The PDK used here is IHP SG13G2 with a modified .lib file: the timing, capacitance and power values were changed, while the .lef, .gds and wire RC files are unchanged. All results below are for the modified .lib, and differ from what the original PDK gives.

### config.mk
export PLATFORM = ihp-sg13g2
export DESIGN_NAME = fifo_uart_tx
export DESIGN_NICKNAME = d
export VERILOG_FILES = /design/src/rtl/uart_pkg.sv /design/src/rtl/uart_baud_cnt.sv /design/src/rtl/fifo_uart_tx.sv
export SDC_FILE = /design/constraint.sdc
export NUM_CORES = 1
export LEC_CHECK = 0
export ABC_AREA = 1
export BUFFER_PORTS_ARGS = -buffer_cell sg13g2_buf_2
export CAP_MARGIN = 20
export CORE_AREA = 18 18 90 100
export CTS_CLUSTER_DIAMETER = 60
export DETAILED_ROUTE_END_ITERATION = 7
export DIE_AREA = 0 0 108 118
export LIB_FILES = /design/modified/sg13g2_stdcell_typ_1p20V_25C.lib
export PLACE_DENSITY = 0.69
export SLEW_MARGIN = 20
export SYNTH_ARGS = -nofsm -noshare
export SYNTH_HDL_FRONTEND = slang
export SYNTH_SLANG_ARGS = --single-unit
export TNS_END_PERCENT = 10
### constraint.sdc
create_clock -name clk -period 1.5 [get_ports clk]
set_input_delay 0.075 -clock clk [delete_from_list [all_inputs] [get_ports clk]]
set_output_delay 0.075 -clock clk [all_outputs]
set_load 0.005 [all_outputs]
### src/rtl/uart_pkg.sv
// -----------------------------------------------------------------------------
// uart_pkg
// Shared definitions for the 8N1 UART transmitter and its matching receiver:
// FSM state encoding, frame constants and a baud-divisor helper.
// -----------------------------------------------------------------------------
package uart_pkg;

    // 8N1 framing: one start bit, DATA_BITS data bits LSB first, one stop bit.
    localparam int   DATA_BITS  = 8;
    localparam int   FRAME_BITS = DATA_BITS + 2;
    localparam logic START_BIT  = 1'b0;
    localparam logic STOP_BIT   = 1'b1;
    localparam logic IDLE_LEVEL = 1'b1;

    typedef enum logic [2:0] {
        ST_IDLE  = 3'd0,
        ST_POP   = 3'd1,
        ST_LATCH = 3'd2,
        ST_START = 3'd3,
        ST_DATA  = 3'd4,
        ST_STOP  = 3'd5
    } tx_state_e;

    // Clocks per bit; integer truncation, the result must be at least 2.
    function automatic int calc_bit_cyc(input int clk_freq, input int baud);
        return clk_freq / baud;
    endfunction

endpackage

### src/rtl/uart_baud_cnt.sv
// -----------------------------------------------------------------------------
// uart_baud_cnt
// Bit-period counter. Counts 0..BIT_CYC-1 while en=1 and wraps at each bit
// boundary; held at 0 whenever en=0.
// Ports:
//   clk   in  1  system clock, rising edge
//   rst   in  1  asynchronous active-low reset
//   en    in  1  count enable (a bit is on the line)
//   tick  out 1  high when the count equals BIT_CYC-1 (last clock of a bit)
// -----------------------------------------------------------------------------
module uart_baud_cnt #(
    parameter int BIT_CYC = 10
) (
    input  logic clk,
    input  logic rst,
    input  logic en,
    output logic tick
);

    localparam int              CNT_W    = (BIT_CYC > 2) ? $clog2(BIT_CYC) : 1;
    localparam logic [CNT_W-1:0] LAST_CNT = CNT_W'(BIT_CYC - 1);

    logic [CNT_W-1:0] r_cnt;

    // NOTE: sequential state is always updated with non-blocking (<=)
    // assignments so every flop samples pre-edge values regardless of order.
    always_ff @(posedge clk or negedge rst) begin
        if (!rst) begin
            r_cnt <= '0;
        end else if (!en || r_cnt == LAST_CNT) begin
            r_cnt <= '0;
        end else begin
            r_cnt <= r_cnt + CNT_W'(1);
        end
    end

    // The count only leaves 0 while enabled, so no extra gating is needed.
    assign tick = (r_cnt == LAST_CNT);

endmodule

### src/rtl/fifo_uart_tx.sv
// -----------------------------------------------------------------------------
// fifo_uart_tx
// Read-side consumer of a byte FIFO that drains it onto an 8N1 UART line.
// Pops one byte whenever the FIFO is non-empty, then sends start bit, eight
// data bits LSB first and a stop bit, each held BIT_CYC clocks.
// Ports:
//   clk         in   1  system clock, rising edge
//   rst         in   1  asynchronous active-low reset
//   fifo_empty  in   1  FIFO empty flag
//   fifo_rdata  in   8  FIFO read data, valid the cycle after fifo_rd
//   fifo_rd     out  1  one-cycle pop strobe
//   tx          out  1  serial line, idle high, registered
//   tx_busy     out  1  high from POP through the end of STOP
//   tx_done     out  1  one-cycle pulse on the last clock of each stop bit
// -----------------------------------------------------------------------------
module fifo_uart_tx
    import uart_pkg::*;
#(
    parameter int CLK_FREQ = 100_000_000,
    parameter int BAUD     = 9600
) (
    input  logic                 clk,
    input  logic                 rst,
    input  logic                 fifo_empty,
    input  logic [DATA_BITS-1:0] fifo_rdata,
    output logic                 fifo_rd,
    output logic                 tx,
    output logic                 tx_busy,
    output logic                 tx_done
);

    localparam int               BIT_CYC  = calc_bit_cyc(CLK_FREQ, BAUD);
    localparam int               IDX_W    = $clog2(DATA_BITS);
    localparam logic [IDX_W-1:0] LAST_IDX = IDX_W'(DATA_BITS - 1);

    tx_state_e            r_state;
    logic [DATA_BITS-1:0] r_shift;
    logic [IDX_W-1:0]     r_bit_idx;
    logic                 r_tx;
    logic                 r_fifo_rd;
    logic                 r_busy;

    logic                 w_cnt_en;
    logic                 w_tick;
    logic [IDX_W-1:0]     w_next_idx;

    // The baud counter runs only while a bit is on the line; it sits at 0
    // through IDLE/POP/LATCH so START always begins a full bit period.
    assign w_cnt_en   = (r_state == ST_START) || (r_state == ST_DATA) ||
                        (r_state == ST_STOP);
    assign w_next_idx = r_bit_idx + IDX_W'(1);

    uart_baud_cnt #(
        .BIT_CYC (BIT_CYC)
    ) u_baud_cnt (
        .clk  (clk),
        .rst  (rst),
        .en   (w_cnt_en),
        .tick (w_tick)
    );

    // tx is launched one edge early at every transition so the pin comes
    // straight from a flop and lines up with the state it belongs to.
    always_ff @(posedge clk or negedge rst) begin
        if (!rst) begin
            r_state   <= ST_IDLE;
            r_shift   <= '0;
            r_bit_idx <= '0;
            r_tx      <= IDLE_LEVEL;
            r_fifo_rd <= 1'b0;
            r_busy    <= 1'b0;
        end else begin
            // NOTE: the pop strobe defaults low each cycle so it can only be a
            // single-cycle pulse; the branches below raise it when needed.
            r_fifo_rd <= 1'b0;

            case (r_state)
                ST_IDLE: begin
                    r_tx <= IDLE_LEVEL;
                    if (!fifo_empty) begin
                        r_state   <= ST_POP;
                        r_fifo_rd <= 1'b1;
                        r_busy    <= 1'b1;
                    end
                end

                // The FIFO's registered read data appears during LATCH.
                ST_POP: begin
                    r_state <= ST_LATCH;
                end

                ST_LATCH: begin
                    r_shift <= fifo_rdata;
                    r_tx    <= START_BIT;
                    r_state <= ST_START;
                end

                ST_START: begin
                    if (w_tick) begin
                        r_bit_idx <= '0;
                        r_tx      <= r_shift[0];
                        r_state   <= ST_DATA;
                    end
                end

                ST_DATA: begin
                    if (w_tick) begin
                        if (r_bit_idx == LAST_IDX) begin
                            r_tx    <= STOP_BIT;
                            r_state <= ST_STOP;
                        end else begin
                            r_bit_idx <= w_next_idx;
                            r_tx      <= r_shift[w_next_idx];
                        end
                    end
                end

                // Going straight to POP on a non-empty FIFO gives back-to-back
                // frames with only the POP and LATCH clocks of idle between.
                ST_STOP: begin
                    if (w_tick) begin
                        if (!fifo_empty) begin
                            r_state   <= ST_POP;
                            r_fifo_rd <= 1'b1;
                        end else begin
                            r_state <= ST_IDLE;
                            r_busy  <= 1'b0;
                        end
                    end
                end

                default: begin
                    r_state <= ST_IDLE;
                    r_tx    <= IDLE_LEVEL;
                    r_busy  <= 1'b0;
                end
            endcase
        end
    end

    assign fifo_rd = r_fifo_rd;
    assign tx      = r_tx;
    assign tx_busy = r_busy;
    // Decoded from flops only (state and baud count), so no input reaches it.
    assign tx_done = (r_state == ST_STOP) && w_tick;

endmodule
### ihp-sg13g2_excerpts/config.mk
# Some lines of ihp-sg13g2/config.mk
# The design's config.mk overrides what is set with ?=.
export DONT_USE_CELLS += \
sg13g2_lgcp_1 \
sg13g2_sighold \
sg13g2_slgcp_1 \
sg13g2_dfrbp_2
export IO_PLACER_V ?= Metal2
export IO_PLACER_H ?= Metal3
export CORE_MARGIN ?= 17.5
export PLACE_DENSITY ?= 0.65
export MIN_ROUTING_LAYER    ?= Metal2
export MAX_ROUTING_LAYER    ?= Metal5
### ihp-sg13g2_excerpts/tech.lef
# Some lines of ihp-sg13g2/lef/sg13g2_tech.lef
LAYER Metal2
  TYPE ROUTING ;
  DIRECTION VERTICAL ;
  PITCH 0.48 ;
  WIDTH 0.20 ;
END Metal2
LAYER Metal3
  TYPE ROUTING ;
  DIRECTION HORIZONTAL ;
  PITCH 0.42 ;
  WIDTH 0.20 ;
END Metal3
LAYER Metal4
  TYPE ROUTING ;
  DIRECTION VERTICAL ;
  PITCH 0.48 ;
  WIDTH 0.20 ;
END Metal4
LAYER Metal5
  TYPE ROUTING ;
  DIRECTION HORIZONTAL ;
  PITCH 0.42 ;
  WIDTH 0.20 ;
END Metal5
# Some lines of ihp-sg13g2/lef/sg13g2_stdcell.lef
SITE CoreSite
  CLASS CORE ;
  SIZE 0.48 BY 3.78 ;
END CoreSite
### ihp-sg13g2_excerpts/setRC.tcl
# Some lines of ihp-sg13g2/setRC.tcl
# kohm/um and pF/um, for estimates until the routed wires are extracted.
set_layer_rc -layer Metal2 -resistance 2.53519E-03 -capacitance 1.69121E-04
set_layer_rc -layer Metal3 -resistance 1.54329E-03 -capacitance 1.82832E-04
set_layer_rc -layer Metal4 -resistance 6.31424E-04 -capacitance 1.66454E-04
set_layer_rc -layer Metal5 -resistance 6.84051E-04 -capacitance 8.57431E-05
set_wire_rc -signal -resistance 2.07259E-03 -capacitance 1.73072E-04
set_wire_rc -clock -resistance 2.48603E-03 -capacitance 1.44812E-04
### ihp-sg13g2_excerpts/modified/cells.lib
/* Modified .lib (not the original IHP SG13G2 values) */
/* Excerpt of the modified library that the flow read. It holds, for a selection of cell families,
   the type with the most total area after synthesis of run 1. It also covers part of the worst
   setup path after layout of run 1. Some of that path's arcs have their delay table, with only the
   index points near the path's slews and loads. Of an arc's conditions, only those that set its
   delay on the path are kept. The other tables are samples, cut to their first index points. Other
   cells, attributes and tables are omitted. */
/* /design/modified/sg13g2_stdcell_typ_1p20V_25C.lib (modified) */
library (sg13g2_stdcell_typ_1p20V_25C) {
  delay_model : table_lookup;
  capacitive_load_unit (1,pf);
  leakage_power_unit : "1pW";
  time_unit : "1ns";
  voltage_unit : "1V";
  input_threshold_pct_fall : 50;
  input_threshold_pct_rise : 50;
  nom_voltage : 1.2;
  output_threshold_pct_fall : 50;
  output_threshold_pct_rise : 50;
  slew_lower_threshold_pct_fall : 20;
  slew_lower_threshold_pct_rise : 20;
  slew_upper_threshold_pct_fall : 80;
  slew_upper_threshold_pct_rise : 80;
  power_lut_template (POWER_7x7ds1) {
    variable_1 : input_transition_time;
    variable_2 : total_output_net_capacitance;
  }
  lu_table_template (TIMING_DELAY_7x7ds1) {
    variable_1 : input_net_transition;
    variable_2 : total_output_net_capacitance;
  }
  power_lut_template (passive_POWER_7x1ds1) {
    variable_1 : input_transition_time;
  }
  cell (sg13g2_a21oi_1) {
    area : 9.072;
    cell_leakage_power : 122.49;
    pin (Y) {
      direction : "output";
      function : "!((A1*A2)+B1)";
    }
    pin (A1) {
      direction : "input";
      capacitance : 0.00325503;
    }
    pin (A2) {
      direction : "input";
      capacitance : 0.00329345;
    }
    pin (B1) {
      direction : "input";
      capacitance : 0.00310855;
    }
  }
  cell (sg13g2_a21oi_2) {
    area : 14.5152;
    pin (Y) {
      direction : "output";
      function : "!((A1*A2)+B1)";
      timing () {
        related_pin : "B1";
        timing_sense : negative_unate;
        timing_type : combinational;
        when : "(A1 * !A2)";
        cell_fall (TIMING_DELAY_7x7ds1) {
          index_1 ("0.174, 0.3294, 0.6408");
          index_2 ("0.001, 0.0468");
          values ( \
            "0.0413289, 0.128137", \
            "0.051694, 0.170833", \
            "0.0655543, 0.233553" \
          );
        }
      }
    }
    pin (A1) {
      direction : "input";
      capacitance : 0.00627808;
    }
    pin (A2) {
      direction : "input";
      capacitance : 0.0065667;
    }
    pin (B1) {
      direction : "input";
      capacitance : 0.00609132;
    }
  }
  cell (sg13g2_buf_4) {
    area : 14.5152;
    cell_leakage_power : 269.883;
    pin (X) {
      direction : "output";
      function : "A";
      timing () {
        related_pin : "A";
        timing_sense : positive_unate;
        timing_type : combinational;
        cell_rise (TIMING_DELAY_7x7ds1) {
          index_1 ("0.0186, 0.0966");
          index_2 ("0.001, 0.0936, 0.156");
          values ( \
            "0.104877, 0.216779, 0.281931", \
            "0.166592, 0.280244, 0.345058" \
          );
        }
      }
    }
    pin (A) {
      direction : "input";
      capacitance : 0.00388726;
    }
  }
  cell (sg13g2_dfrbpq_1) {
    area : 48.9888;
    cell_leakage_power : 433.939;
    pin (Q) {
      direction : "output";
      function : "IQ";
    }
    pin (CLK) {
      direction : "input";
      capacitance : 0.00321283;
      internal_power () {
        rise_power (passive_POWER_7x1ds1) {
          index_1 ("0.0186, 0.0966, 0.174");
          values ( \
            "0.00640714, 0.00618309, 0.0061984" \
          );
        }
      }
    }
    pin (D) {
      direction : "input";
      capacitance : 0.00164676;
    }
    pin (RESET_B) {
      direction : "input";
      capacitance : 0.00590053;
    }
    ff (IQ,IQN) {
      clear : "RESET_B'";
      clocked_on : "CLK";
      next_state : "D";
    }
  }
  cell (sg13g2_dfrbpq_2) {
    area : 50.8032;
    pin (Q) {
      direction : "output";
      function : "IQ";
      timing () {
        related_pin : "CLK";
        timing_sense : non_unate;
        timing_type : rising_edge;
        cell_rise (TIMING_DELAY_7x7ds1) {
          index_1 ("0.0186, 0.0966");
          index_2 ("0.001, 0.0468, 0.078");
          values ( \
            "0.234471, 0.334943, 0.395926", \
            "0.287039, 0.387499, 0.448435" \
          );
        }
      }
    }
    pin (CLK) {
      direction : "input";
      capacitance : 0.00322371;
    }
    pin (D) {
      direction : "input";
      capacitance : 0.001651;
    }
    pin (RESET_B) {
      direction : "input";
      capacitance : 0.00595164;
    }
    ff (IQ,IQN) {
      clear : "RESET_B'";
      clocked_on : "CLK";
      next_state : "D";
    }
  }
  cell (sg13g2_inv_1) {
    area : 5.4432;
    cell_leakage_power : 63.6332;
    pin (Y) {
      direction : "output";
      function : "!(A)";
      timing () {
        related_pin : "A";
        timing_sense : negative_unate;
        timing_type : combinational;
        cell_rise (TIMING_DELAY_7x7ds1) {
          index_1 ("0.0186, 0.0966, 0.174");
          index_2 ("0.001, 0.0234, 0.039");
          values ( \
            "0.0234438, 0.0967825, 0.146076", \
            "0.0454101, 0.145212, 0.19647", \
            "0.0563836, 0.183574, 0.24081" \
          );
        }
      }
      internal_power () {
        related_pin : "A";
        rise_power (POWER_7x7ds1) {
          index_1 ("0.0186, 0.0966");
          index_2 ("0.001, 0.0234, 0.039");
          values ( \
            "0.000865471, 0.00111294, 0.00110954", \
            "0.000865214, 0.000975184, 0.00101888" \
          );
        }
      }
    }
    pin (A) {
      direction : "input";
      capacitance : 0.00326889;
    }
  }
  cell (sg13g2_mux2_1) {
    area : 18.144;
    cell_leakage_power : 211.852;
    pin (X) {
      direction : "output";
      function : "(!S*A0)+(S*A1)";
      timing () {
        related_pin : "A0";
        timing_sense : positive_unate;
        timing_type : combinational;
        cell_rise (TIMING_DELAY_7x7ds1) {
          index_1 ("0.0186, 0.0966");
          index_2 ("0.001, 0.0234, 0.039");
          values ( \
            "0.093315, 0.176728, 0.229158", \
            "0.135262, 0.219067, 0.271612" \
          );
        }
      }
    }
    pin (A0) {
      direction : "input";
      capacitance : 0.00336447;
    }
    pin (A1) {
      direction : "input";
      capacitance : 0.00349038;
    }
    pin (S) {
      direction : "input";
      capacitance : 0.00611088;
    }
  }
  cell (sg13g2_nand2_1) {
    area : 7.2576;
    cell_leakage_power : 79.6207;
    pin (Y) {
      direction : "output";
      function : "!(A*B)";
    }
    pin (A) {
      direction : "input";
      capacitance : 0.00279935;
    }
    pin (B) {
      direction : "input";
      capacitance : 0.00288878;
    }
  }
  cell (sg13g2_nand2_2) {
    area : 10.8864;
    pin (Y) {
      direction : "output";
      function : "!(A*B)";
      timing () {
        related_pin : "A";
        timing_sense : negative_unate;
        timing_type : combinational;
        cell_fall (TIMING_DELAY_7x7ds1) {
          index_1 ("0.0966, 0.174");
          index_2 ("0.001, 0.0468, 0.078");
          values ( \
            "0.0472043, 0.164788, 0.230075", \
            "0.0586456, 0.199668, 0.26896" \
          );
        }
      }
    }
    pin (A) {
      direction : "input";
      capacitance : 0.00542387;
    }
    pin (B) {
      direction : "input";
      capacitance : 0.00554174;
    }
  }
  cell (sg13g2_nor2_1) {
    area : 7.2576;
    cell_leakage_power : 89.5574;
    pin (Y) {
      direction : "output";
      function : "!(A+B)";
      internal_power () {
        related_pin : "B";
        rise_power (POWER_7x7ds1) {
          index_1 ("0.0186, 0.0966");
          index_2 ("0.001, 0.0234, 0.039");
          values ( \
            "0.0015888, 0.00188597, 0.00188775", \
            "0.00152947, 0.00170581, 0.00173107" \
          );
        }
      }
    }
    pin (A) {
      direction : "input";
      capacitance : 0.003588;
    }
    pin (B) {
      direction : "input";
      capacitance : 0.00344449;
    }
  }
  cell (sg13g2_nor3_1) {
    area : 9.072;
    pin (Y) {
      direction : "output";
      function : "!(A+B+C)";
      timing () {
        related_pin : "C";
        timing_sense : negative_unate;
        timing_type : combinational;
        cell_rise (TIMING_DELAY_7x7ds1) {
          index_1 ("0.0186, 0.0966");
          index_2 ("0.001, 0.0234");
          values ( \
            "0.0544203, 0.253344", \
            "0.0791287, 0.282467" \
          );
        }
      }
    }
    pin (A) {
      direction : "input";
      capacitance : 0.00355296;
    }
    pin (B) {
      direction : "input";
      capacitance : 0.00356627;
    }
    pin (C) {
      direction : "input";
      capacitance : 0.00342054;
    }
  }
  cell (sg13g2_o21ai_1) {
    area : 9.072;
    cell_leakage_power : 101.312;
    pin (Y) {
      direction : "output";
      function : "!((A1+A2)*B1)";
      timing () {
        related_pin : "B1";
        timing_sense : negative_unate;
        timing_type : combinational;
        when : "(!A1 * A2)";
        cell_fall (TIMING_DELAY_7x7ds1) {
          index_1 ("0.0966, 0.174, 0.3294, 0.6408");
          index_2 ("0.001, 0.0234");
          values ( \
            "0.0513187, 0.164905", \
            "0.0623565, 0.198658", \
            "0.0764785, 0.250706", \
            "0.0946925, 0.325776" \
          );
        }
      }
    }
    pin (A1) {
      direction : "input";
      capacitance : 0.00313554;
    }
    pin (A2) {
      direction : "input";
      capacitance : 0.00310676;
    }
    pin (B1) {
      direction : "input";
      capacitance : 0.00298496;
    }
  }
}
(results with the modified .lib)
Cells and area after synthesis of run 1, for the excerpt's cell types

Cells by type:

| library cell    | count | area of all instances (µm²) |
|---|---|---|
| dfrbpq_1        | 31    | 1518.7 |
| nor2_1          | 26    | 188.7 |
| nor3_1          | 17    | 154.2 |
| inv_1           | 27    | 147.0 |
| mux2_1          | 8     | 145.2 |
| o21ai_1         | 12    | 108.9 |
| nand2_1         | 14    | 101.6 |
| a21oi_1         | 10    | 90.7 |
| buf_4           | 1     | 14.5 |
| nand2_2         | 1     | 10.9 |
| other types (7) | 26    | 263.1 |
| total           | 173   | 2743.3 |

Cell delays on the worst setup path of the routed design of run 1

With extracted wires. A load is pins plus wire; the timer also models wire resistance, so a delay can differ from the table's value at that load.

Kind: register to register
Launch clock arrival: 0.3569 ns

Arc by arc:

| library cell | arc      | edge in and out | input wire delay (ns) | slew at the input (ns) | fanout | output load (pF) | cell delay (ns) |
|---|---|---|---|---|---|---|---|
| dfrbpq_2     | CLK -> Q | rise -> rise    | 0.0000                | 0.0608                 | 3      | 0.0163           | 0.2963 |
| nand2_2      | B -> Y   | rise -> fall    | 0.0001                | 0.0643                 | 2      | 0.0137           | 0.0750 |
| nor2b_2      | A -> Y   | fall -> rise    | 0.0001                | 0.0541                 | 5      | 0.0239           | 0.1104 |
| nand2_2      | A -> Y   | rise -> fall    | 0.0003                | 0.1152                 | 3      | 0.0179           | 0.0952 |
| nor3_1       | A -> Y   | fall -> rise    | 0.0004                | 0.0750                 | 2      | 0.0139           | 0.2084 |
| a21oi_2      | B1 -> Y  | rise -> fall    | 0.0002                | 0.2060                 | 3      | 0.0137           | 0.0693 |
| nor3_1       | C -> Y   | fall -> rise    | 0.0000                | 0.0589                 | 5      | 0.0226           | 0.2609 |
| o21ai_1      | B1 -> Y  | rise -> fall    | 0.0002                | 0.3058                 | 1      | 0.0059           | 0.1113 |
| o21ai_1      | B1 -> Y  | fall -> rise    | 0.0001                | 0.0884                 | 1      | 0.0033           | 0.0571 |

Data arrival time: 1.6422 ns
Data required time: 1.6724 ns
Setup slack: 0.0302 ns

(results with the modified .lib)
==> metrics.md, run 1 <==
| Metric | Value |
|---|---|
| Clock-pin transition on the worst setup and hold timing paths | `0.06 ns` |
| Effective utilization at floorplan | `48.3%` |
| Final number of hold-violating endpoints | `0` |
| Die width | `108 um` |
| Ratio of routed vias to standard cells | `6.01` |
| Largest fanout of any net on the critical path | `5` |
| Min Clock Period, post-route | `1.47 ns` |
| Share of total power in the clock network | `19.7%` |
| Endpoint required time on the critical path | `1.67 ns` |
| Crit. End Element | `register` |
| Max-slew violation total from the final report | `0` |
| Area fraction in and, or, nand and nor cells after synthesis | `25.5%` |
| Gate count after technology mapping | `173` |
| Via count | `1298` |
| Weighted congestion reported at the end of routability-driven placement | `0.471` |
| Net Sw Power | `612 uW` |
| Slew of the pin with the lowest slew margin | `0.354 ns` |
| Worst IR Drop VDD | `9.84 mV` |
| Sequential fraction of the synthesis area | `55.4%` |
| Dominant combinational cell family by area after synthesis | `simple AND/OR/NAND/NOR gates` |
| Count of warnings emitted by yosys | `1` |
| Pin count of the biggest net entering global routing | `9` |
| Register-to-Register Setup Slack | `0.03 ns` |
| Skew final | `0.00757 ns` |
| Compound-cell area share of the yosys netlist | `7.67%` |
| Routed length on Metal4 | `114 um` |
| Worst r2r path cells | `8` |
| Area growth from synthesis to layout | `19.4%` |
| Share of cell area taken by muxes after synthesis | `5.29%` |
| Count of buffers inserted at the top-level ports | `14` |
| Combinational cell fraction of total power | `29.3%` |
| Gr ovfl total | `0` |
| Final-report setup violation count | `0` |
| Starting DRC count in detailed routing | `85` |
| Root Buffer | `buf_4` |
| Wire length of the first global-routing pass | `7.52 mm` |
| Worst Path Class, Setup | `reg -> reg` |
| Pwr per Cell Area | `541 mW/mm2` |
| Data arrival time at the worst-slack endpoint | `1.64 ns` |
| Capturing element of the worst setup path | `r_state[0]` |
| XOR/XNOR share of the synthesized area | `0%` |
| Max-fanout violation count | `0` |
| Core Box Area | `0.00568 mm2` |
| Syn avg cell area | `15.9 um2` |
| Synthesized flop and latch total | `31` |
| Metal2 routed wirelength after detailed routing | `2.71 mm` |
| Multi-input combinational cell area | `0.00108 mm2` |
| Metal3 routed WL | `1.68 mm` |
| Fill cells | `305` |
| TritonCTS clock tree | `done` |
| ANT nets after route | `0` |
| Post-route insts no fill | `216` |
| Detail-routed net length per standard cell | `20.9 um` |
| Die Area | `0.0127 mm2` |
| Number of remaining DRC errors | `0` |
| Nets | `228` |
| Worst min-delay path category | `in -> async` |
| Critical R2R Capture | `r_state[0]` |
| Yosys cell types | `17` |
| CTS Buffer Depth | `2` |
| Row cnt | `21` |
| Number of max-cap violations | `0` |
| Static power due to leakage | `171 nW` |
| Placed Cells | `193` |
| Drt pass-1 iters | `4` |
| Ant diodes | `0` |
| Hold_ws | `0.0906 ns` |
| RSZ-0062 raised after global routing | `true` |
| Slew Limit Headroom | `85.9%` |
| Total global routing track utilization | `5.39%` |
| Run status | `completed` |
| Number of sinks driven by the clock tree | `31` |
| Combined area of all synthesized cells | `0.00274 mm2` |
| Part of the cycle the worst path needs | `98.0%` |
| Cell internal power dissipation | `1.16 mW` |
| Sum of negative setup slack | `0 ns` |
| Via count of the first global-routing pass | `1286` |
| Chip Height | `118 um` |
| Combined flip-flop and latch cell area | `0.00154 mm2` |
| Count of inserted tapcells | `0` |
| I/O pins | `15` |
| Nets in the synthesized netlist | `184` |
| R2r startpoint | `u_baud_cnt.r_cnt[0]` |
| Sequential group share of total power | `51.1%` |
| Switching share of total power | `34.5%` |
| Post-detailed-placement half-perimeter wirelength | `3.29 mm` |
| Cts bufs inserted | `9` |
| Top routing layer in use | `Metal4` |
| H-tree depth | `3` |
| Startpoint type of the worst setup path | `register` |
| Critical Path Source | `u_baud_cnt.r_cnt[0]` |
| Total power | `1.77 mW` |
| Antenna violations before repair | `0` |
| Layout cell share with drive strength beyond 1 | `21.8%` |
| Total wire length after detailed routing | `4.51 mm` |
| Max frequency | `680 MHz` |
| Clock latency at the later pin of the worst-skew pair | `0.36 ns` |
-- power by group through the flow --
| stage | Sequential [mW] | Combinational, mW | Clock (mW) |
|---|---|---|---|
| 4_1_cts | 0.898 | 0.498 | 0.360 |
| 3_5_place_dp | 0.910 | 0.481 | 0 |
| 2_1_floorplan | 0.885 | 0.368 | 0 |
| 5_1_grt | 0.920 | 0.584 | 0.396 |
| 3_3_place_gp | 0.906 | 0.472 | 0 |
| 6_report | 0.905 | 0.519 | 0.348 |
-- cell usage after synthesis --
library cell / n / area share, %
dfrbpq_1: 31 / 55
inv_1: 27 / 5.4
nor2_1: 26 / 6.9
nor3_1: 17 / 5.6
nand2_1: 14 / 3.7
o21ai_1: 12 / 4.0
a21oi_1: 10 / 3.3
nand4_1: 9 / 3.6
mux2_1: 8 / 5.3
nand3_1: 8 / 2.6
nor2b_2: 3 / 1.4
nand2b_1: 2 / 0.66
nor2b_1: 2 / 0.66
a22oi_1: 1 / 0.40
buf_1: 1 / 0.26
buf_4: 1 / 0.53
nand2_2: 1 / 0.40
-- through the flow --
step	utilization, %	instance area (um2)	setup WS [ns]
final	57.7	3270	0.0302
after global routing	57.7	3270	-0.0712
after CTS	56.6	3210	0.000169
after detailed placement	51.3	2910	0.0376
after global placement	51.3	2910	0.0492
after floorplan	-	2740	0.214
-- routing by layer --
layer	up-vias	track usage [%]
Metal5	-	0
Metal4	0	0.0384
Metal3	30	7.33
Metal2	581	15.4
Metal1	687	-
-- logic make-up (layout without fill, tap and decap cells) --
family                 count (synthesis)  count (layout)
AO/OA/AOI/OAI                         23              23
flip-flops                            31              31
multiplexers                           8               8
buffers and inverters                 29              72
AND/OR/NAND/NOR                       82              82
-- how the worst min path moves through the flow --
stage	from	end	slack (ns)	depth (start not counted)
6_report	rst	u_baud_cnt.r_cnt[12]	0.09	1
5_1_grt	rst	u_baud_cnt.r_cnt[12]	0.08	1
4_1_cts	rst	u_baud_cnt.r_cnt[13]	0.09	1
3_5_place_dp	fifo_empty	fifo_rd	0.25	2
3_3_place_gp	fifo_empty	fifo_rd	0.24	2
2_1_floorplan	fifo_empty	fifo_rd	0.14	1
-- state kept, by name, indices dropped and copies added, names as in the netlist --
signal / count
r_state: 3
fifo_rd: 1
tx: 1
r_bit_idx: 3
u_baud_cnt.r_cnt: 14
r_shift: 8
tx_busy: 1
-- worst max-delay path, cell delays in order, from the launching register on --
cell and delay (ns):
dfrbpq_2 0.30, nand2_2 0.07, nor2b_2 0.11, nand2_2 0.10
nor3_1 0.21, a21oi_2 0.07, nor3_1 0.26, o21ai_1 0.11
o21ai_1 0.06
-- area by class of cell --
type	instances	area share [%]
clock buffer	9	3.99
clock inverter	1	0.166
inverter	27	4.54
multi-input combinational	113	33.0
sequential	31	46.9
timing repair buffer	35	11.4
-- timing repair --
action                                  in CTS  in global routing
endpoints found under the setup margin       1                 19
resized for setup                            2                 16
setup buffers                                1                  3
hold buffers                                 9                  0
endpoints found under the hold margin        9                  0
cloned                                       0                  0
-- cells in the final DEF, fill, tap and decap left out, drive strengths merged --
cell type	instances
nor2b	5
inv	28
nand3	8
buf	35
nand4	9
dlygate4sd3	9
a22oi	1
nand2	15
a21oi	10
mux2	8
nand2b	2
nor3	17
o21ai	12
dfrbpq	31
nor2	26
Power figures use the tool's default switching activity.
==> run 2: changes to the inputs <==
==> constraint.sdc (replaced) <==
create_clock -name clk -period 1.7 [get_ports clk]
set_input_delay 0.085 -clock clk [delete_from_list [all_inputs] [get_ports clk]]
set_output_delay 0.085 -clock clk [all_outputs]
set_load 0.005 [all_outputs]
(results with the modified .lib)
==> metrics.md, run 2 (synthesis gave the netlist of run 1 again) <==
| Metric | Value |
|---|---|
| Run status | `completed` |
| Pwr per Cell Area | `485 mW/mm2 (-10%)` |
| Metal2 routed wirelength after detailed routing | `2.52 mm (-7.2%)` |
| Antenna violations before repair | `0 (unchanged)` |
| Register-to-Register Setup Slack | `0.17 ns (+0.14 ns)` |
| Cell internal power dissipation | `1.02 mW (-12%)` |
| Post-route cell area | `0.00320 mm2 (-2.3%)` |
| Combinational cell fraction of total power | `29.4% (about the same)` |
| Startpoint type of the worst setup path | `register` |
| Total global routing track utilization | `5.31% (-0.081 points)` |
| Gr ovfl total | `0 (unchanged)` |
| Chip Height | `118 um (unchanged)` |
| Post-route insts no fill | `209 (-3.2%)` |
| Final-report setup violation count | `0 (unchanged)` |
| Regs by FF count | `u_baud_cnt.r_cnt: 14 flops, r_shift: 8 flops` |
| Sum of negative setup slack | `0 ns (unchanged)` |
| Wire length of the first global-routing pass | `7.41 mm (-1.4%)` |
| Placement Cell Area | `0.00290 mm2 (-0.37%)` |
| Min Clock Period, post-route | `1.53 ns (+0.0554 ns)` |
| Cts bufs inserted | `9 (unchanged)` |
| Root Buffer | `buf_4` |
| Slew of the pin with the lowest slew margin | `0.377 ns (+0.0230 ns)` |
| Layout cell share with drive strength beyond 1 | `15.3% (-6.4 points)` |
| Most repeated library cell on the critical path | `nor2_1` |
| Max-slew violation total from the final report | `0 (unchanged)` |
| Endpoint required time on the critical path | `1.86 ns (+0.19 ns)` |
| Part of the cycle the worst path needs | `89.7% (-8.3 points)` |
| Number of max-cap violations | `0 (unchanged)` |
| ANT nets after route | `0 (unchanged)` |
| Final number of hold-violating endpoints | `0 (unchanged)` |
| Largest stage delay, worst path | `0.32 ns (+0.02 ns)` |
| Post-detailed-placement half-perimeter wirelength | `3.29 mm (+0.23%)` |
| Static power due to leakage | `172 nW (+0.18%)` |
| Nets | `221 (-3.1%)` |
| Row cnt | `21 (unchanged)` |
| Worst min-delay path category | `in -> async` |
| Max FFs per register | `14 (unchanged)` |
| Commonest cells after routing, fill and taps aside | `dfrbpq_1 (30), inv_1 (27), nor2_1 (26), nor3_1 (16), buf_2 (14)` |
| Via count | `1248 (-3.9%)` |
| Crit. End Element | `register` |
| Critical-path top delay cell | `dfrbpq_1` |
| H-tree depth | `3 (unchanged)` |
| Register name with the most flops | `u_baud_cnt.r_cnt` |
| Weighted congestion reported at the end of routability-driven placement | `0.473 (+0.45%)` |
| Sequential group share of total power | `51.0% (about the same)` |
| Pin count of the biggest net entering global routing | `9 (unchanged)` |
| Area growth from synthesis to layout | `16.6%` |
| Via count of the first global-routing pass | `1276 (-0.78%)` |
| Net Sw Power | `530 uW (-13%)` |
| Routed length on Metal4 | `53 um (-54%)` |
| Clock latency at the later pin of the worst-skew pair | `0.35 ns (about the same)` |
| Fill cells | `330 (+8.2%)` |
| Ratio of routed vias to standard cells | `5.97 (-0.63%)` |
| R2r startpoint | `r_state[1]` |
| Detail-routed net length per standard cell | `20.5 um (-1.5%)` |
| Total wire length after detailed routing | `4.29 mm (-4.7%)` |
| Placed Cells | `190 (-1.6%)` |
| Metal3 routed WL | `1.72 mm (+2.5%)` |
| Data arrival time at the worst-slack endpoint | `1.69 ns (+0.05 ns)` |
| CTS Buffer Depth | `2 (unchanged)` |
| Share of total power in the clock network | `19.6% (about the same)` |
| Count of buffers inserted at the top-level ports | `14 (unchanged)` |
| Cell breakdown of the critical path | `nor2_1 > inv_1 > nor2_1 > nor2_1 > a21oi_1 > inv_2 > buf_8 > nor3_1` |
| Number of sinks driven by the clock tree | `31 (unchanged)` |
| Drt pass-1 iters | `4 (unchanged)` |
| Max-fanout violation count | `0 (unchanged)` |
| Largest fanout of any net on the critical path | `8 (+3)` |
| Critical R2R Capture | `u_baud_cnt.r_cnt[11]` |
| I/O pins | `15 (unchanged)` |
| Die Area | `0.0127 mm2 (unchanged)` |
| Worst r2r path cells | `8 (unchanged)` |
| TritonCTS clock tree | `done` |
| Skew final | `0.00816 ns (+0.000581 ns)` |
| Setup WS post-layout | `0.175 ns (+0.145 ns)` |
| Switching share of total power | `34.2% (-0.35 points)` |
| Core Box Area | `0.00568 mm2 (unchanged)` |
| Most common library cell in the layout ignoring fill and taps | `dfrbpq_1` |
| Max frequency | `656 MHz (-3.6%)` |
| RSZ-0062 raised after global routing | `false` |
| Effective utilization at floorplan | `48.3% (unchanged)` |
| Ant diodes | `0 (unchanged)` |
| Count of inserted tapcells | `0 (unchanged)` |
| Die width | `108 um (unchanged)` |
| Slew Limit Headroom | `85.0% (-0.92 points)` |
| Number of remaining DRC errors | `0 (unchanged)` |
| Clock-pin transition on the worst setup and hold timing paths | `0.06 ns (about the same)` |
| Worst Path Class, Setup | `reg -> reg` |
| Starting DRC count in detailed routing | `62 (-27%)` |
| Placement-stage worst setup slack | `0.100 ns (+0.0624 ns)` |
| Worst IR Drop VDD | `2.32 mV (-76%)` |
| Total power | `1.55 mW (-12%)` |
==> run 2: cell count changes in the layout (fill, tap and decap cells not counted), sizes merged <==
cell / delta
buf: -7
==> run 2: worst max-delay path by stage <==
stage                             start              endpoint  slack, ns  cells after the start
global placement             r_state[1]  u_baud_cnt.r_cnt[10]       0.18                      8
floorplan           u_baud_cnt.r_cnt[0]  u_baud_cnt.r_cnt[13]       0.41                      9
CTS                 u_baud_cnt.r_cnt[0]               tx_done       0.06                      7
finish                       r_state[1]  u_baud_cnt.r_cnt[11]       0.17                      8
global route                 r_state[1]  u_baud_cnt.r_cnt[11]       0.01                      8
detailed placement           r_state[1]  u_baud_cnt.r_cnt[11]       0.10                      8
==> run 2: worst max-delay path: cells and delay by family, from the launching register on <==
family / cells / cell delay, ns
buffers and inverters: 3 / 0.37
AND/OR/NAND/NOR: 4 / 0.49
flip-flops: 1 / 0.32
AO/OA/AOI/OAI: 1 / 0.16
==> run 2: metrics by stage <==
stage               hold slack [ns]  utilization [%]
floorplan                     0.149                -
global placement              0.249             51.1
detailed placement            0.253             51.1
CTS                          0.0162             55.8
global route                 0.0702             56.3
finish                       0.0940             56.3
==> run 2: power groups by stage <==
stage	Combinational, mW	Sequential, mW	Clock (mW)
after global routing	0.523	0.806	0.353
after global placement	0.430	0.798	0
after CTS	0.455	0.792	0.314
final	0.456	0.791	0.304
after detailed placement	0.442	0.803	0
after floorplan	0.324	0.781	0
==> run 2: what timing repair did <==
| action | in CTS | in global routing |
|---|---|---|
| setup buffers | 0 | 0 |
| gates resized for setup | 0 | 4 |
| hold endpoints to repair | 8 | 1 |
| setup endpoints to repair | 0 | 10 |
| hold buffers | 8 | 1 |
==> run 2: layout make-up <==
type | instances | area, um2 | area share, %
clock buffers | 9 | 131 | 4.08
clock inverters | 1 | 5.44 | 0.170
inverters | 27 | 149 | 4.65
multi-input cells | 113 | 1070 | 33.4
flip-flops and latches | 31 | 1520 | 47.5
repair buffers | 28 | 327 | 10.2
==> run 2: layer usage <==
layer	share of wire (%)	up-vias	global-route usage [%]
Metal5	0	-	0
Metal4	1.2	0	0
Metal3	40	18	7.86
Metal2	59	555	14.3
Metal1	-	675	-
==> run 3: changes to the inputs <==
--- a/config.mk
+++ b/config.mk
@@ -8,12 +8,14 @@
 export ABC_AREA = 1
 export BUFFER_PORTS_ARGS = -buffer_cell sg13g2_buf_2
 export CAP_MARGIN = 20
+export CELL_PAD_IN_SITES_DETAIL_PLACEMENT = 1
+export CELL_PAD_IN_SITES_GLOBAL_PLACEMENT = 1
 export CORE_AREA = 18 18 90 100
 export CTS_CLUSTER_DIAMETER = 60
 export DETAILED_ROUTE_END_ITERATION = 7
 export DIE_AREA = 0 0 108 118
 export LIB_FILES = /design/modified/sg13g2_stdcell_typ_1p20V_25C.lib
-export PLACE_DENSITY = 0.69
+export PLACE_DENSITY = 0.83
 export SLEW_MARGIN = 20
 export SYNTH_ARGS = -nofsm -noshare
 export SYNTH_HDL_FRONTEND = slang
(results with the modified .lib)
==> metrics.md, run 3 (synthesis gave the netlist of run 1 again) <==
| Metric | Value |
|---|---|
| Area growth from synthesis to layout | `17.3%` |
| Count of buffers inserted at the top-level ports | `14 (unchanged)` |
| Effective utilization at floorplan | `48.3% (unchanged)` |
| Pin count of the biggest net entering global routing | `9 (unchanged)` |
| Detail-routed net length per standard cell | `25.5 um (+24%)` |
| Sum of negative setup slack | `0 ns (unchanged)` |
| Endpoint required time on the critical path | `1.89 ns (+0.03 ns)` |
| Max-fanout violation count | `0 (unchanged)` |
| Startpoint type of the worst setup path | `register` |
| Clock latency at the later pin of the worst-skew pair | `0.36 ns (about the same)` |
| Commonest cells after routing, fill and taps aside | `dfrbpq_1 (30), inv_1 (26), nor2_1 (26), nor3_1 (15), buf_2 (14)` |
| Largest stage delay, worst path | `0.32 ns (about the same)` |
| Static power due to leakage | `152 nW (-11%)` |
| Count of inserted tapcells | `0 (unchanged)` |
| Global-route Metal4 utilization | `0.230% (+0.23 points)` |
| Max frequency | `646 MHz (-1.4%)` |
| Register-to-Register Setup Slack | `0.15 ns (-0.02 ns)` |
| Regs by FF count | `u_baud_cnt.r_cnt: 14 flops, r_shift: 8 flops` |
| Wire length of the first global-routing pass | `9.08 mm (+23%)` |
| Crit. End Element | `register` |
| Slew of the pin with the lowest slew margin | `0.392 ns (+0.0144 ns)` |
| Total global routing track utilization | `6.62% (+1.3 points)` |
| Total power | `1.60 mW (+3.5%)` |
| R2r startpoint | `r_state[1]` |
| Ant diodes | `0 (unchanged)` |
| Worst min-delay path category | `in -> async` |
| Pwr per Cell Area | `499 mW/mm2 (+3.0%)` |
| Skew final | `0.00624 ns (-0.00191 ns)` |
| Layout cell share with drive strength beyond 1 | `16.7% (+1.4 points)` |
| Starting DRC count in detailed routing | `72 (+16%)` |
| CTS Buffer Depth | `2 (unchanged)` |
| Chip Height | `118 um (unchanged)` |
| Most crowded layer after global routing | `Metal2` |
| I/O pins | `15 (unchanged)` |
| Critical-path top delay cell | `dfrbpq_1` |
| TritonCTS clock tree | `done` |
| GR Util Metal2 | `19.0% (+4.7 points)` |
| Largest fanout of any net on the critical path | `5 (-3)` |
| Final-report setup violation count | `0 (unchanged)` |
| Run status | `completed` |
| RSZ-0062 raised after global routing | `false` |
| Max-slew violation total from the final report | `0 (unchanged)` |
| Cell breakdown of the critical path | `nor2_1 > inv_1 > nor2_1 > inv_1 > a21oi_1 > o21ai_1 > a21oi_1 > nand2b_1 > o21ai_1` |
| Data arrival time at the worst-slack endpoint | `1.74 ns (+0.05 ns)` |
| Die width | `108 um (unchanged)` |
| Part of the cycle the worst path needs | `91.0% (+1.3 points)` |
| Post CTS Setup Buffer Count | `0 (unchanged)` |
| Row cnt | `21 (unchanged)` |
| Worst Path Class, Setup | `reg -> reg` |
| Total wire length after detailed routing | `5.34 mm (+24%)` |
| Via count of the first global-routing pass | `1409 (+10%)` |
| Final number of hold-violating endpoints | `0 (unchanged)` |
| H-tree depth | `3 (unchanged)` |
| Drt pass-1 iters | `4 (unchanged)` |
| Max FFs per register | `14 (unchanged)` |
| Cts bufs inserted | `9 (unchanged)` |
| Via count | `1333 (+6.8%)` |
| Core Box Area | `0.00568 mm2 (unchanged)` |
| Ratio of routed vias to standard cells | `6.38 (+6.8%)` |
| Number of remaining DRC errors | `0 (unchanged)` |
| ANT nets after route | `0 (unchanged)` |
| Min Clock Period, post-route | `1.55 ns (+0.0218 ns)` |
| Worst IR Drop VDD | `2.93 mV (+27%)` |
| Nets | `221 (unchanged)` |
| Root Buffer | `buf_4` |
| Post-detailed-placement half-perimeter wirelength | `3.77 mm (+14%)` |
| Antenna violations before repair | `0 (unchanged)` |
| Clock-pin transition on the worst setup and hold timing paths | `0.06 ns (about the same)` |
| Worst r2r path cells | `9 (+1)` |
| Critical R2R Capture | `r_bit_idx[1]` |
| Number of sinks driven by the clock tree | `31 (unchanged)` |
| Weighted congestion reported at the end of routability-driven placement | `0.459 (-2.9%)` |
| Slew Limit Headroom | `84.4% (-0.57 points)` |
| Register name with the most flops | `u_baud_cnt.r_cnt` |
| Gr ovfl total | `0 (unchanged)` |
| Metal3 Use GR | `8.80% (+0.94 points)` |
| Most common library cell in the layout ignoring fill and taps | `dfrbpq_1` |
| Die Area | `0.0127 mm2 (unchanged)` |
| Number of max-cap violations | `0 (unchanged)` |
[run 3: changes by cell type in the layout (fill, tap and decap cells not counted)]
cell and delta:
inv_1 -1, a21oi_1 -1, a21oi_2 +1, nor3_1 -1
nor3_2 +1, inv_4 +1
[run 3: final cells by class]
cell class,count,area [um2]
Inverter,27,154
Clock inverter,1,5.44
Multi-Input combinational cell,113,1080
Clock buffer,9,131
Fill cell,381,2460
Sequential cell,31,1520
Timing Repair Buffer,28,327
[run 3: where the power goes]
| part | switching (mW) | internal (mW) |
|---|---|---|
| Combinational | 0.317 | 0.181 |
| Sequential | 0.0775 | 0.718 |
| Clock | 0.185 | 0.126 |
[run 3: worst max path at each step]
stage	from	end	depth (start not counted)
4_1_cts	u_baud_cnt.r_cnt[0]	tx_done	7
6_report	r_state[1]	r_bit_idx[1]	9
3_3_place_gp	r_state[1]	u_baud_cnt.r_cnt[9]	8
3_5_place_dp	r_state[1]	u_baud_cnt.r_cnt[3]	8
5_1_grt	r_state[1]	r_bit_idx[1]	9
2_1_floorplan	u_baud_cnt.r_cnt[0]	u_baud_cnt.r_cnt[13]	9
[run 3: metal layers]
layer / wire length [um] / vias up
Metal5: 0 / -
Metal4: 177 / 0
Metal3: 2010 / 27
Metal2: 3160 / 636
Metal1: - / 670
[run 3: critical path: cells and delay by family (launching register included)]
kind                   cells  cell delay (ns)
AO/OA/AOI/OAI              4             0.47
buffers and inverters      2             0.21
AND/OR/NAND/NOR            3             0.37
flip-flops                 1             0.32
[run 3: repair_timing]
action	in CTS	in global routing
gates resized for setup	0	8
endpoints found under the hold margin	9	0
hold buffers	9	0
endpoints found under the setup margin	0	13
[run 3: through the flow]
step | instance area [um2] | hold WS (ns) | setup WS [ns] | cells | util [%]
after detailed placement | 2900 | 0.257 | 0.130 | 190 | 51.1
after floorplan | 2740 | 0.149 | 0.414 | 173 | -
after CTS | 3180 | 0.0978 | 0.00596 | 209 | 56.1
after global placement | 2900 | 0.249 | 0.170 | 190 | 51.1
after global routing | 3220 | 0.108 | 0.00995 | 209 | 56.7
final | 3220 | 0.121 | 0.153 | 209 | 56.7
